`src/rtl/rr_pkg.sv`:
```
// rtl/rr_pkg.sv - shared types and constants for the round-robin bus controller
package rr_pkg;

    typedef enum logic [1:0] {
        IDLE  = 2'd0,
        GRANT = 2'd1,
        GAP   = 2'd2
    } state_t;

    localparam int DEFAULT_N        = 4;
    localparam int DEFAULT_MAX_HOLD = 16;

    function automatic int id_width(input int n);
        return (n <= 2) ? 1 : $clog2(n);
    endfunction

endpackage

```
`src/rtl/rr_pick.sv`:
```
// rtl/rr_pick.sv - combinational round-robin selector: first set req bit at or after ptr, wrapping
module rr_pick #(
    parameter int N    = 4,
    parameter int ID_W = 2
) (
    input  logic [N-1:0]    req_i,
    input  logic [ID_W-1:0] ptr_i,
    output logic            valid_o,
    output logic [ID_W-1:0] idx_o
);

    logic [N-1:0] mask;
    logic [N-1:0] masked;

    always_comb begin
        mask = '0;
        for (int i = 0; i < N; i++) begin
            mask[i] = (i >= int'(ptr_i));
        end
        masked  = req_i & mask;
        valid_o = |req_i;
        idx_o   = '0;
        // Scanning downward lets the lowest set bit win the last assignment.
        if (|masked) begin
            for (int i = N - 1; i >= 0; i--) begin
                if (masked[i]) idx_o = ID_W'(i);
            end
        end else begin
            for (int i = N - 1; i >= 0; i--) begin
                if (req_i[i]) idx_o = ID_W'(i);
            end
        end
    end

endmodule

```
`src/rtl/rr_bus_controller.sv`:
```
// rtl/rr_bus_controller.sv - round-robin shared-bus arbiter with grant locking and a release gap
// Optional hold-tenure limit and preempted pulse are built when HOLD_LIMIT_EN is defined.
module rr_bus_controller
    import rr_pkg::*;
#(
    parameter int N        = DEFAULT_N,
    parameter int MAX_HOLD = DEFAULT_MAX_HOLD
) (
    input  logic                     clk,
    input  logic                     reset,
    input  logic [N-1:0]             req,
    input  logic [N-1:0]             done,
    output logic [N-1:0]             grant,
    output logic [id_width(N)-1:0]   grant_id,
    output logic                     busy,
    output logic                     preempted
);

    localparam int ID_W = id_width(N);
    localparam int HC_W = id_width(MAX_HOLD);

    state_t            state_q, state_d;
    logic [ID_W-1:0]   ptr_q, ptr_d;
    logic [N-1:0]      grant_q, grant_d;
    logic [ID_W-1:0]   grant_id_q, grant_id_d;
    logic              busy_q, busy_d;

    logic              pick_valid;
    logic [ID_W-1:0]   pick_idx;
    logic              owner_req;
    logic              owner_done;
    logic              hold_hit;
    logic              rel_now;

`ifdef HOLD_LIMIT_EN
    logic [HC_W-1:0]   hold_cnt_q, hold_cnt_d;
    logic              preempted_q, preempted_d;
`endif

    rr_pick #(
        .N    (N),
        .ID_W (ID_W)
    ) u_pick (
        .req_i   (req),
        .ptr_i   (ptr_q),
        .valid_o (pick_valid),
        .idx_o   (pick_idx)
    );

    always_comb begin
        state_d    = state_q;
        ptr_d      = ptr_q;
        grant_d    = grant_q;
        grant_id_d = grant_id_q;
        busy_d     = busy_q;
        owner_req  = req[grant_id_q];
        owner_done = done[grant_id_q];
`ifdef HOLD_LIMIT_EN
        hold_cnt_d  = hold_cnt_q;
        preempted_d = 1'b0;
        hold_hit    = (hold_cnt_q == HC_W'(MAX_HOLD - 1));
`else
        hold_hit    = 1'b0;
`endif
        rel_now = !owner_req || owner_done || hold_hit;

        case (state_q)
            IDLE, GAP: begin
                if (pick_valid) begin
                    state_d             = GRANT;
                    grant_d             = '0;
                    grant_d[pick_idx]   = 1'b1;
                    grant_id_d          = pick_idx;
                    busy_d              = 1'b1;
`ifdef HOLD_LIMIT_EN
                    hold_cnt_d          = '0;
`endif
                end else begin
                    state_d = IDLE;
                end
            end
            GRANT: begin
                if (rel_now) begin
                    state_d = GAP;
                    grant_d = '0;
                    busy_d  = 1'b0;
                    // Former owner drops to lowest priority at the next pick.
                    ptr_d   = (grant_id_q == ID_W'(N - 1)) ? '0 : grant_id_q + ID_W'(1);
`ifdef HOLD_LIMIT_EN
                    preempted_d = hold_hit && owner_req && !owner_done;
`endif
                end else begin
`ifdef HOLD_LIMIT_EN
                    if (hold_cnt_q != HC_W'(MAX_HOLD - 1)) hold_cnt_d = hold_cnt_q + HC_W'(1);
`endif
                end
            end
            default: begin
                state_d = IDLE;
                grant_d = '0;
                busy_d  = 1'b0;
            end
        endcase
    end

    always_ff @(posedge clk or negedge reset) begin
        if (!reset) begin
            state_q    <= IDLE;
            ptr_q      <= '0;
            grant_q    <= '0;
            grant_id_q <= '0;
            busy_q     <= 1'b0;
        end else begin
            state_q    <= state_d;
            ptr_q      <= ptr_d;
            grant_q    <= grant_d;
            grant_id_q <= grant_id_d;
            busy_q     <= busy_d;
        end
    end

`ifdef HOLD_LIMIT_EN
    always_ff @(posedge clk or negedge reset) begin
        if (!reset) begin
            hold_cnt_q  <= '0;
            preempted_q <= 1'b0;
        end else begin
            hold_cnt_q  <= hold_cnt_d;
            preempted_q <= preempted_d;
        end
    end

    assign preempted = preempted_q;
`else
    logic unused_hold_cfg;
    assign unused_hold_cfg = ^{HC_W[0], MAX_HOLD[0]};
    assign preempted       = 1'b0;
`endif

    assign grant    = grant_q;
    assign grant_id = grant_id_q;
    assign busy     = busy_q;

endmodule

```
`config.mk`:
```
export PLATFORM = asap7
export DESIGN_NAME = rr_bus_controller
export DESIGN_NICKNAME = d
export VERILOG_FILES = /design/src/rtl/rr_pkg.sv /design/src/rtl/rr_pick.sv /design/src/rtl/rr_bus_controller.sv
export SDC_FILE = /design/constraint.sdc
export NUM_CORES = 1
export LEC_CHECK = 0
export ABC_AREA = 1
export BUFFER_PORTS_ARGS = -buffer_cell BUFx3_ASAP7_75t_R
export CELL_PAD_IN_SITES_DETAIL_PLACEMENT = 0
export CELL_PAD_IN_SITES_GLOBAL_PLACEMENT = 1
export CORE_MARGIN = 0.75
export CORE_UTILIZATION = 44
export CORNER = TC
export DETAILED_ROUTE_END_ITERATION = 16
export GPL_ROUTABILITY_DRIVEN = 0
export PLACE_DENSITY_LB_ADDON = 0.1
export SETUP_SLACK_MARGIN = 50.0
export SLEW_MARGIN = 10
export SYNTH_ARGS = -nofsm -noshare
export SYNTH_HDL_FRONTEND = slang
export SYNTH_SLANG_ARGS = --single-unit
```
`constraint.sdc`:
```
# times in ps, capacitances in fF
create_clock -name clk -period 680 [get_ports clk]
set_clock_uncertainty 15 [all_clocks]
set_input_delay 136 -clock clk [delete_from_list [all_inputs] [get_ports clk]]
set_output_delay 136 -clock clk [all_outputs]
set_load 2 [all_outputs]
```
==> Word-level counts from Yosys, hierarchy flattened <==
Index checks and enable logic that the tools add are counted.
{ "word_totals": {"register_bits": 11, "in_bits": 10, "out_inout_bits": 8, "wordCells": 53} }
{ "classes": {"addsub": 1, "n_lt_le_gt_ge": 6, "eq_ne": 5, "n_mux": 25, "n_bitwise": 1, "reduce_logical": 10} }
{ "op_table": {"columns": ["op", "n"], "rows": [
  ["2-bit two-way mux", 11],
  ["4-bit two-way mux", 2],
  ["4-bit case mux with 2 select lines", 1],
  ["4-bit OR reduction", 2],
  ["2-bit by 3-bit less-than comparator with 1-bit output, second input constant", 2],
  ["1-bit two-way mux", 6],
  ["2-bit AND reduction", 3],
  ["4-bit AND", 1],
  ["1-bit binary-select mux with 2-bit select", 2],
  ["2-bit equality test, second input constant", 2],
  ["1-bit by 2-bit >= comparator with 1-bit output, first input constant", 2],
  ["2-bit != test, second input constant", 2],
  ["2-bit case mux with 2 select lines", 1],
  ["2-bit by 1-bit adder with 2-bit output, second input constant", 1],
  ["1-bit demux with 2-bit select", 1],
  ["2-bit by 1-bit equality test with 1-bit output, second input constant", 1],
  ["2-bit by 1-bit >= comparator with 1-bit output, second input constant", 1],
  ["2-bit >= comparator, first input constant", 1],
  ["2-bit zero test", 1],
  ["1-bit case mux with 2 select lines", 1],
  ["2-bit OR reduction", 1],
  ["1-bit logical AND", 1],
  ["1-bit zero test", 1],
  ["1-bit logical OR", 1]
]} }

==> Logic depth before layout (Yosys ltp) <==
Gate-level depths: netlist (run 1).
{ "logic_depth": {"depth_word": 13, "ltp_mapped": 8, "mapped_depth_nobuf": 8} }

==> By module <==
A second synthesis (run 1) with hierarchy kept.
{ "hier_totals": {"cells_unflattened": 90, "area_unflattened_um2": 11.139} }
{ "modules_own_cells": {"columns": ["mod", "instances", "cells_per_inst", "area_each_um2", "seq_area_each_um2"], "rows": [
  ["rr_bus_controller", 1, 72, 9.462, 4.170],
  ["rr_pick", 1, 18, 1.677, 0.000]
]} }

==> Worst setup path after synthesis (run 1) <==
Ideal clock, no wire load.
{ "synth_timing": {"path_type": "in2reg", "start": "input port req[1]", "end": "register grant_q[0] (netlist: grant[0])", "setup_time_ps": 22.7, "t_arrival_ps": 253.2, "required_time_ps": 642.3, "setup_slack_ps": 389.1, "cell_stages": 7, "path_buffers": 0, "path_cell_list": "NAND2x1 OAI21x1 NOR2x2 NOR2x2 AOI21x1 NAND2x1 NAND2x1"} }
{ "synth_via": {"elab_chain_len": 10, "elab_cells_between_ends": 22, "cone_classes": "order compare (2); eq/ne (2); mux (11); bitwise (1); reduce/logical (6)"} }
{ "synth_rtl": {"columns": ["item", "line", "text"], "rows": [
  ["start, declared", "rr_bus_controller.sv:11", "input logic [N-1:0] req,"],
  ["4-bit AND", "rr_pick.sv:20", "masked = req_i & mask;"],
  ["2-bit two-way mux (2 in series)", "rr_pick.sv:26", "if (masked[i]) idx_o = ID_W'(i);"],
  ["2-bit two-way mux", "rr_pick.sv:24", "if (|masked) begin"],
  ["2-bit by 3-bit less-than comparator with 1-bit output (not written as such) or 2-bit by 1-bit >= comparator with 1-bit output (tied branches)", "rr_bus_controller.sv:72", "grant_d[pick_idx] = 1'b1;"],
  ["1-bit logical AND (not written as such)", "rr_bus_controller.sv:72", null],
  ["1-bit two-way mux (not written as such)", "rr_bus_controller.sv:72", null],
  ["1-bit demux with 2-bit select", "rr_bus_controller.sv:72", null],
  ["4-bit two-way mux", "rr_bus_controller.sv:69", "if (pick_valid) begin"],
  ["4-bit case mux with 2 select lines", "rr_bus_controller.sv:67", "case (state_q)"],
  ["end signal, assigned", "rr_bus_controller.sv:116", "grant_q <= grant_d;"],
  ["end, declared", "rr_bus_controller.sv:24", "logic [N-1:0] grant_q, grant_d;"]
]} }
Several ways; a longest one is shown, not always the timed one. The select of a mux whose other input is x is not followed.
A chain may end at the register's enable or synchronous reset.

==> Worst setup path in the final report (run 1) <==
{ "layout_timing": {"start": "register grant_id_q[0] (netlist: grant_id[0])", "end": "output port grant_id[0]"} }
{ "layout_lines": {"columns": ["item", "line", "text"], "rows": [
  ["start, declared", "rr_bus_controller.sv:25", "logic [ID_W-1:0] grant_id_q, grant_id_d;"],
  ["start signal, assigned", "rr_bus_controller.sv:117", "grant_id_q <= grant_id_d;"],
  ["end, declared", "rr_bus_controller.sv:14", "output logic [id_width(N)-1:0] grant_id,"]
]} }
No word-level cell between the ends.

==> impl_results.md, run 1 <==
- Pleak: 8.42 nW
- Commonest non-fill, non-tap cell in the layout: BUFx3
- Die Ht: 6.33 um
- N_diodes: 0
- Synthesized flop and latch total: 11
- Commonest cells after routing, fill and taps aside: BUFx3 (16), INVx1 (15), OAI21x1 (12), DFFASRHQNx1 (11), TIEHIx1 (11)
- CP arrival: 169 ps
- PwrDens: 9170 nW/um2
- Peak Freq: 3.12 GHz
- VDD IR max: 0.00262 V
- Avg WL per Cell: 1.18 um
- CTS Buf Count: 3
- Total GRT Usage: 0.0588
- Post-synth design cell area: 10.3 um2
- CTS sink count: 11
- DR vias: 723
- Io pins: 18
- Setup-failing EPs final: 0
- Area Overhead vs Synth: 29.7%
- Crit path largest cell delay: 89 ps
- Iter 0 DRT Violations: 18
- # Max-Cap Violations: 0
- Hpwl dp: 145 um
- Fin. Hold Viols: 0
- Critical path launch point type: flop
- Die ar.: 40.0 um2
- Synth Warn #: 1
- Worst-Margin Slew: 73.3 ps
- Post-CTS Setup Bufs: 0
- Post-CTS Resized: 0
- Crit path required time: 529 ps
- M2 WL: 63 um
- Crit end category: output port
- Setup tns final: 0 ps
- Main flop type after synthesis: DFFASRHQNx1
- Initial core utilization: 0.465
- Port bufs: 16
- Post-synthesis sequential area ratio: 0.407
- FP Rows: 17
- Crit. Startpoint: grant_id[0]
- M3 Wirelength: 80 um
- Relative slew margins: 0.771
- Syn_area_per_cell: 0.131 um2
- Largest net degree at the start of global routing: 12
- Post-Route WL: 167 um
- Distinct cells, synth: 21
- Die Width: 6.33 um
- Nets@finish: 118
- CTS root buf: BUFx2
- Total grt overflow: 0
- Finished layout cell area: 13.3 um2
- CP max-delay cell: DFFASRHQNx1
- CP max FO: 5
- Min-delay worst type: flop to flop
- Hold slack final: 41.1 ps
- FFs w/ async S/R, synth: 1.00
- Residual DRC count: 0
- Total power: 122 uW
- Max Slew Vio Count: 0
- Number of global-route vias before repair: 732
- Hold Buf Count CTS: 0
- Later-pin clock latency in the skew report: 40 ps
- Layout cell share with drive strength beyond 1: 0.327
- Clock Tree Buf Depth: 2
- Reg2reg start: grant_id[0]
- Gate Count Post-Synth: 78
- Layout Utilization: 0.603
- First-pass GRT wire length: 303 um
- Crit path kind: flop to output port
- Antenna-violating nets left: 0
- Status: finished, final reports clean
- Critical Path, Cell by Cell: INVx5, BUFx3
- CORE AREA: 22.1 um2
- CTS tree: built
- Pre-Repair DR Iteration Count: 2
- Placed Area: 13.0 um2
- Crit path time final: 320 ps
- M4 WL: 11 um
- Final worst-path cycle share: 0.471
- Hold path startpoint: grant[2]
- Unrepaired setup endpoints after global routing: false
- H-tree depth: 1
- Reg clk slew, reported paths: 20 ps
- Vias/cell: 5.13
- Max Used Layer: M5
[through the flow]
stage,setup WS (ps),std cells
6_report,360,141
5_1_grt,352,141
4_1_cts,360,141
3_5_place_dp,354,137
3_3_place_gp,354,137
2_1_floorplan,389,88
[layout make-up]
cell class	instances	area [um2]
clock buffer	4	0.292
fill	139	8.76
inverter	17	0.816
multi-input combinational	47	5.10
sequential	11	4.17
tap	34	0.991
tie	12	0.525
timing repair buffer	16	1.40
[logic make-up after synthesis]
logic type,count (synthesis),synth area share
AND/OR/NAND/NOR,28,0.286
AO/OA/AOI/OAI,18,0.196
XOR/XNOR,1,0.0156
buffers and inverters,18,0.0868
other,2,0.00853
flip-flops,11,0.407
[synthesized netlist by cell type, types with 2 or more instances]
cell         number  area share
NOR3x1            2       0.031
OAI21x1          12        0.14
NOR2x2            5       0.071
NAND2x1          10       0.085
DFFASRHQNx1      11        0.41
AOI21x1           3       0.034
AND3x2            2       0.020
AO21x1            3       0.026
INVx1            15       0.064
AND2x2            4       0.034
[metal layers]
layer,global-route usage,up-vias
M1,-,285
M5,0.0334,0
M4,0.0218,17
M6,0,0
M3,0.108,36
M2,0.128,385
M7,0,-
[registers in the layout, summed over array words and instances, names as in the netlist]
name      cells
grant         4
grant_id      2
ptr_q         2
state_q       2
busy          1
[final timing paths]
path | end | slack (ps) | depth (start not counted)
hold / removal | grant[2] | 41 | 1
setup / recovery | grant_id[0] | 360 | 2
hold reg to reg | grant[2] | 41 | 1
min in group asynchronous | grant[3] | 73 | 1
setup reg to reg | grant[0] | 411 | 8
max in group asynchronous | ptr_q[1] | 562 | 1
[worst max-delay path: cells and delay by family, from the launching register on]
kind / cells / cell delay (ps)
buffers and inverters: 2 / 40
DFF: 1 / 89
[where the power goes]
group | internal, mW | switching, mW
registers | 0.0316 | 0.00992
clock network | 0.00595 | 0.00601
logic | 0.0288 | 0.0397
total | 0.0663 | 0.0556
(Power assumes the default switching activity.)
==> run 2: changes to the inputs <==
--- a/config.mk
+++ b/config.mk
@@ -10,7 +10,7 @@
 export CELL_PAD_IN_SITES_DETAIL_PLACEMENT = 0
 export CELL_PAD_IN_SITES_GLOBAL_PLACEMENT = 1
 export CORE_MARGIN = 0.75
-export CORE_UTILIZATION = 44
+export CORE_UTILIZATION = 37
 export CORNER = TC
 export DETAILED_ROUTE_END_ITERATION = 16
 export GPL_ROUTABILITY_DRIVEN = 0
==> constraint.sdc (replaced) <==
# times in ps, capacitances in fF
create_clock -name clk -period 283 [get_ports clk]
set_clock_uncertainty 15 [all_clocks]
set_input_delay 56.6 -clock clk [delete_from_list [all_inputs] [get_ports clk]]
set_output_delay 56.6 -clock clk [all_outputs]
set_load 2 [all_outputs]
==> run 2 against run 1 <==
Net effect:
- register-to-register slack worse by 370 ps
- first-iteration DRC count shrank 22%
- core utilization is 4.6 points lower
- sequential cell count stayed put
- wire length up 13%
- sequential share of layout area decreased by 3.5 points
- critical path depth is 2 higher
- global-route usage is 0.12 points higher
- final cell count increased by 13%
==> impl_results.md, run 2 (synthesis results as in run 1) <==
- Status: finished, final reports clean
- Commonest cells after routing, fill and taps aside: BUFx3 (28), INVx1 (14), OAI21x1 (12), DFFASRHQNx1 (11), TIEHIx1 (11)
- Layout Utilization: 0.557
- Hold slack final: 7.58 ps
- CTS tree: built
- Avg WL per Cell: 1.18 um
- Setup-failing EPs final: 0
- VDD IR max: 0.00810 V
- PwrDens: 23300 nW/um2
- Setup tns final: 0 ps
- Crit path kind: flop to output port
- Fin. Hold Viols: 0
- Final worst-path cycle share: 0.861
- Pleak: 10.5 nW
- CTS Buf Count: 3
- Unrepaired setup endpoints after global routing: true
- # Max-Cap Violations: 0
- Total GRT Usage: 0.0601
- Nets@finish: 133
- Port bufs: 16
- Crit path time final: 244 ps
- CP max-delay cell: DFFASRHQNx1
- Min-delay worst type: input pin to asynchronous set/reset pin
- Largest net degree at the start of global routing: 12
- Clock Tree Buf Depth: 2
- Area Overhead vs Synth: 46.1%
- Peak Freq: 4.11 GHz
- Switching share of power: 0.423
- CTS sink count: 11
- Fillers: 158
- Worst path bufs/invs: 4
- Number of global-route vias before repair: 778
- Iter 0 DRT Violations: 14
- Later-pin clock latency in the skew report: 40 ps
- N_diodes: 0
- Max Slew Vio Count: 0
- DR vias: 765
- H-tree depth: 1
- CTS root buf: BUFx2
- Max Used Layer: M5
- M3 Wirelength: 96 um
- Post-Route WL: 188 um
- Worst-Margin Slew: 51.5 ps
- Vias/cell: 4.78
- First-pass GRT wire length: 330 um
- Io pins: 18
- CORE AREA: 26.9 um2
- Pre-Repair DR Iteration Count: 2
- CP max FO: 4
- Hpwl dp: 154 um
- Crit path required time: 211 ps
- Layout cell share with drive strength beyond 1: 0.443
- Most frequent CP cell: BUFx3
- Int Pwr: 202 uW
- Delay-heaviest family, CP: buffers and inverters
- Total grt overflow: 0
- Relative slew margins: 0.839
- Die Ht: 6.76 um
- Critical Path, Cell by Cell: BUFx3, INVx5, BUFx3, BUFx3
- Commonest non-fill, non-tap cell in the layout: BUFx3
- Initial core utilization: 0.381
- Flop pwr share: 0.270
- M4 WL: 9 um
- Sw Pwr: 148 uW
- Part of the power in the clock network: 0.086
- Antenna-violating nets left: 0
- M2 WL: 71 um
- Combinational share of power: 0.644
- Reg clk slew, reported paths: 22 ps
- Die Width: 6.76 um
- Max reg flops: 4
- Crit end category: output port
- Fin cells: 160
- Crit path largest cell delay: 57 ps
- Die ar.: 45.7 um2
- Post-placement cell count: 141
- Residual DRC count: 0
- FP Rows: 19
- CP arrival: 172 ps
- Critical path launch point type: flop
run 2: cell count changes in the layout (fill, tap and decap cells not counted), sizes merged:
cell / change
BUF: +15
run 2: stage by stage:
step	cell area (um2)	total power, mW	worst slack [ps]
2_1_floorplan	10.7	0.229	31.3
3_3_place_gp	13.1	0.268	25.7
3_5_place_dp	13.1	0.268	22.6
4_1_cts	14.3	0.327	39.9
5_1_grt	15.0	0.366	31.0
6_report	15.0	0.350	39.4
run 2: worst register-to-register path: cells and delay by family, from the launching register on:
kind | cells | stage delay [ps]
AND/OR/NAND/NOR | 5 | 78
buffers and inverters | 3 | 58
AO/OA/AOI/OAI | 2 | 30
flip-flops | 1 | 57
run 2: power groups by stage:
stage / clock network [mW] / logic, mW / registers, mW
after global routing: 0.0324 / 0.237 / 0.0964
after CTS: 0.0308 / 0.201 / 0.0955
after floorplan: 0 / 0.131 / 0.0982
after global placement: 0 / 0.167 / 0.101
final: 0.0301 / 0.225 / 0.0942
after detailed placement: 0 / 0.167 / 0.101
run 2: layer usage:
metal	GRT usage	vias to the layer above
M6	0	0
M2	0.129	404
M4	0.0165	18
M1	-	315
M7	0	-
M5	0.0241	0
M3	0.124	28
run 2: layout make-up:
class                      count  area (um2)  share of cell area
tap                           38        1.11              0.0740
tie                           12       0.525              0.0351
inverter                      17       0.831              0.0555
timing repair buffer          31        2.81               0.188
multi-input combinational     47        5.23               0.350
sequential                    11        4.17               0.278
clock buffer                   4       0.292              0.0195
run 2: final timing paths:
| kind | startpoint | endpoint | slack [ps] | depth (start not counted) |
|---|---|---|---|---|
| setup / recovery | grant_id[0] | grant_id[0] | 39 | 4 |
| hold / removal | reset | busy | 8 | 2 |
| setup reg to reg | grant_id[0] | ptr_q[1] | 41 | 10 |
| hold reg to reg | grant[3] | grant[3] | 41 | 1 |
| max in group asynchronous | reset | grant[1] | 230 | 2 |
| min in group clk | grant[3] | grant[3] | 41 | 1 |
run 2: what timing repair did:
action,in CTS,in global routing
hold buffers,1,0
setup endpoints to repair,9,10
setup buffers,9,5
endpoints found under the hold margin,11,0
pin swaps,7,6
resized for setup,2,3
==> run 3: changes to the inputs <==
--- a/config.mk
+++ b/config.mk
@@ -9,11 +9,13 @@
 export BUFFER_PORTS_ARGS = -buffer_cell BUFx3_ASAP7_75t_R
 export CELL_PAD_IN_SITES_DETAIL_PLACEMENT = 0
 export CELL_PAD_IN_SITES_GLOBAL_PLACEMENT = 1
+export CORE_ASPECT_RATIO = 1.4
 export CORE_MARGIN = 0.75
 export CORE_UTILIZATION = 37
 export CORNER = TC
 export DETAILED_ROUTE_END_ITERATION = 16
 export GPL_ROUTABILITY_DRIVEN = 0
+export GPL_TIMING_DRIVEN = 0
 export PLACE_DENSITY_LB_ADDON = 0.1
 export SETUP_SLACK_MARGIN = 50.0
 export SLEW_MARGIN = 10
==> constraint.sdc (replaced) <==
# times in ps, capacitances in fF
create_clock -name clk -period 283 [get_ports clk]
set_clock_uncertainty 15 [all_clocks]
set_input_delay 56.6 -clock clk [delete_from_list [all_inputs] [get_ports clk]]
set_output_delay 56.6 -clock clk [all_outputs]
set_load 5 [all_outputs]
==> run 3 against run 2 <==
Net effect:
- first-iteration DRC count fell by 93%
- wire length fell by 5.9%
- total power fell by 4.7%
- via count fell by 4.7%
- final cell count did not move
- worst setup slack got worse by 8.1 ps
- global-route usage fell by 0.42 points
==> impl_results.md, run 3 (synthesis results as in run 1) <==
- Hpwl dp: 147 um
- Status: finished, final reports clean
- CTS sink count: 11
- R2r endpoint: grant[0]
- N_diodes: 0
- Layout cell share with drive strength beyond 1: 0.388
- Max reg flops: 4
- FF-to-FF setup slack: 32 ps
- Die Ht: 7.73 um
- Commonest non-fill, non-tap cell in the layout: BUFx3
- Port bufs: 16
- Die Width: 5.95 um
- M3 Wirelength: 102 um
- Number of global-route vias before repair: 770
- Delay-heaviest family, CP: flip-flops
- CP max-delay cell: DFFASRHQNx1
- Iter 0 DRT Violations: 1
- Unrepaired setup endpoints after global routing: true
- PwrDens: 23100 nW/um2
- # Max-Cap Violations: 0
- Commonest cells after routing, fill and taps aside: BUFx3 (22), INVx1 (14), OAI21x1 (12), DFFASRHQNx1 (11), TIEHIx1 (11)
- Post-Route WL: 177 um
- Vias/cell: 4.56
- Peak Freq: 3.97 GHz
- CORE AREA: 26.3 um2
- Die ar.: 46.0 um2
- Largest net degree at the start of global routing: 12
- M4 WL: 12 um
- Total GRT Usage: 0.0559
- Area Overhead vs Synth: 40.4%
- Total grt overflow: 0
- Residual DRC count: 0
- Reg2reg start: grant_id[0]
- Worst-Margin Slew: 59.5 ps
- H-tree depth: 1
- CTS Buf Count: 3
- Crit end category: output port
- Crit path required time: 211 ps
- CTS root buf: BUFx2
- Placed Area: 13.4 um2
- Crit path kind: flop to output port
- CP arrival: 180 ps
- Avg WL per Cell: 1.11 um
- Post-placement cell count: 148
- Reg clk slew, reported paths: 21 ps
- Crit path time final: 252 ps
- Pleak: 9.46 nW
- Total power: 333 uW
- First-pass GRT wire length: 310 um
- Clock Tree Buf Depth: 2
- R2R depth: 8
- Relative slew margins: 0.814
- Io pins: 18
- Final worst-path cycle share: 0.889
- Fin cells: 160
- Crit path capture: grant_id[0]
- Nets@finish: 127
- CP max FO: 4
- Pre-Repair DR Iteration Count: 2
- Crit. Startpoint: grant_id[0]
- Setup-failing EPs final: 0
- Antenna-violating nets left: 0
- Initial core utilization: 0.390
- Critical Path, Cell by Cell: INVx5, BUFx3, BUFx4f
- Setup tns final: 0 ps
- Min-delay worst type: input pin to asynchronous set/reset pin
- Finished layout cell area: 14.4 um2
- Worst path depth: 3
- Critical path launch point type: flop
- VDD IR max: 0.00760 V
- M2 WL: 56 um
- CTS tree: built
- FP Rows: 22
- Worst path bufs/invs: 3
- Fin. Hold Viols: 0
- Fillers: 170
- DR vias: 729
- Max Slew Vio Count: 0
- Later-pin clock latency in the skew report: 40 ps
- Crit path largest cell delay: 82 ps
-- run 3: repair_timing --
item,in CTS,in global routing
cloned,0,0
setup endpoints to repair,9,9
endpoints found under the hold margin,11,0
setup buffers,5,2
gates resized for setup,1,1
pin swaps,6,4
hold buffers,1,0
-- run 3: worst min-delay path by stage --
stage                      from          to  slack [ps]  cells after the start
after floorplan           reset        busy          20                      0
after detailed placement  reset    grant[0]          41                      1
after CTS                 reset    grant[0]           9                      2
final                     reset    grant[0]           9                      2
after global placement    reset    grant[0]          41                      1
after global routing      reset  state_q[1]           7                      2
-- run 3: layout make-up --
class | instances | area (um2) | area share
buffer | 1 | 0.0729 | 0.00507
sequential | 11 | 4.17 | 0.290
clock buffer | 4 | 0.292 | 0.0203
multi-input combinational | 47 | 5.10 | 0.355
timing repair buffer | 24 | 2.11 | 0.147
tie | 12 | 0.525 | 0.0365
inverter | 17 | 0.831 | 0.0578
tap | 44 | 1.28 | 0.0892
-- run 3: power breakdown --
part	switching [mW]	total (mW)	internal, mW	leakage [nW]
Clock	0.0153	0.0296	0.0143	0.273
Combinational	0.120	0.207	0.0872	7.37
Sequential	0.0208	0.0966	0.0759	1.82
Total	0.156	0.333	0.177	9.46
-- run 3: per-stage QoR --
stage	setup WS (ps)	utilization	hold slack [ps]
detailed placement	21.1	0.508	41.1
finish	31.3	0.547	8.86
global route	22.4	0.547	7.47
CTS	34.1	0.539	8.69
floorplan	23.9	-	20.4
global placement	22.3	0.508	41.2
-- run 3: metal layers --
metal | share of wire | up-vias | global-route usage
M5 | 0.034 | 0 | 0.0231
M3 | 0.58 | 24 | 0.122
M6 | 0 | 0 | 0
M7 | 0 | - | 0
M1 | - | 303 | -
M2 | 0.32 | 392 | 0.102
M4 | 0.068 | 10 | 0.0236
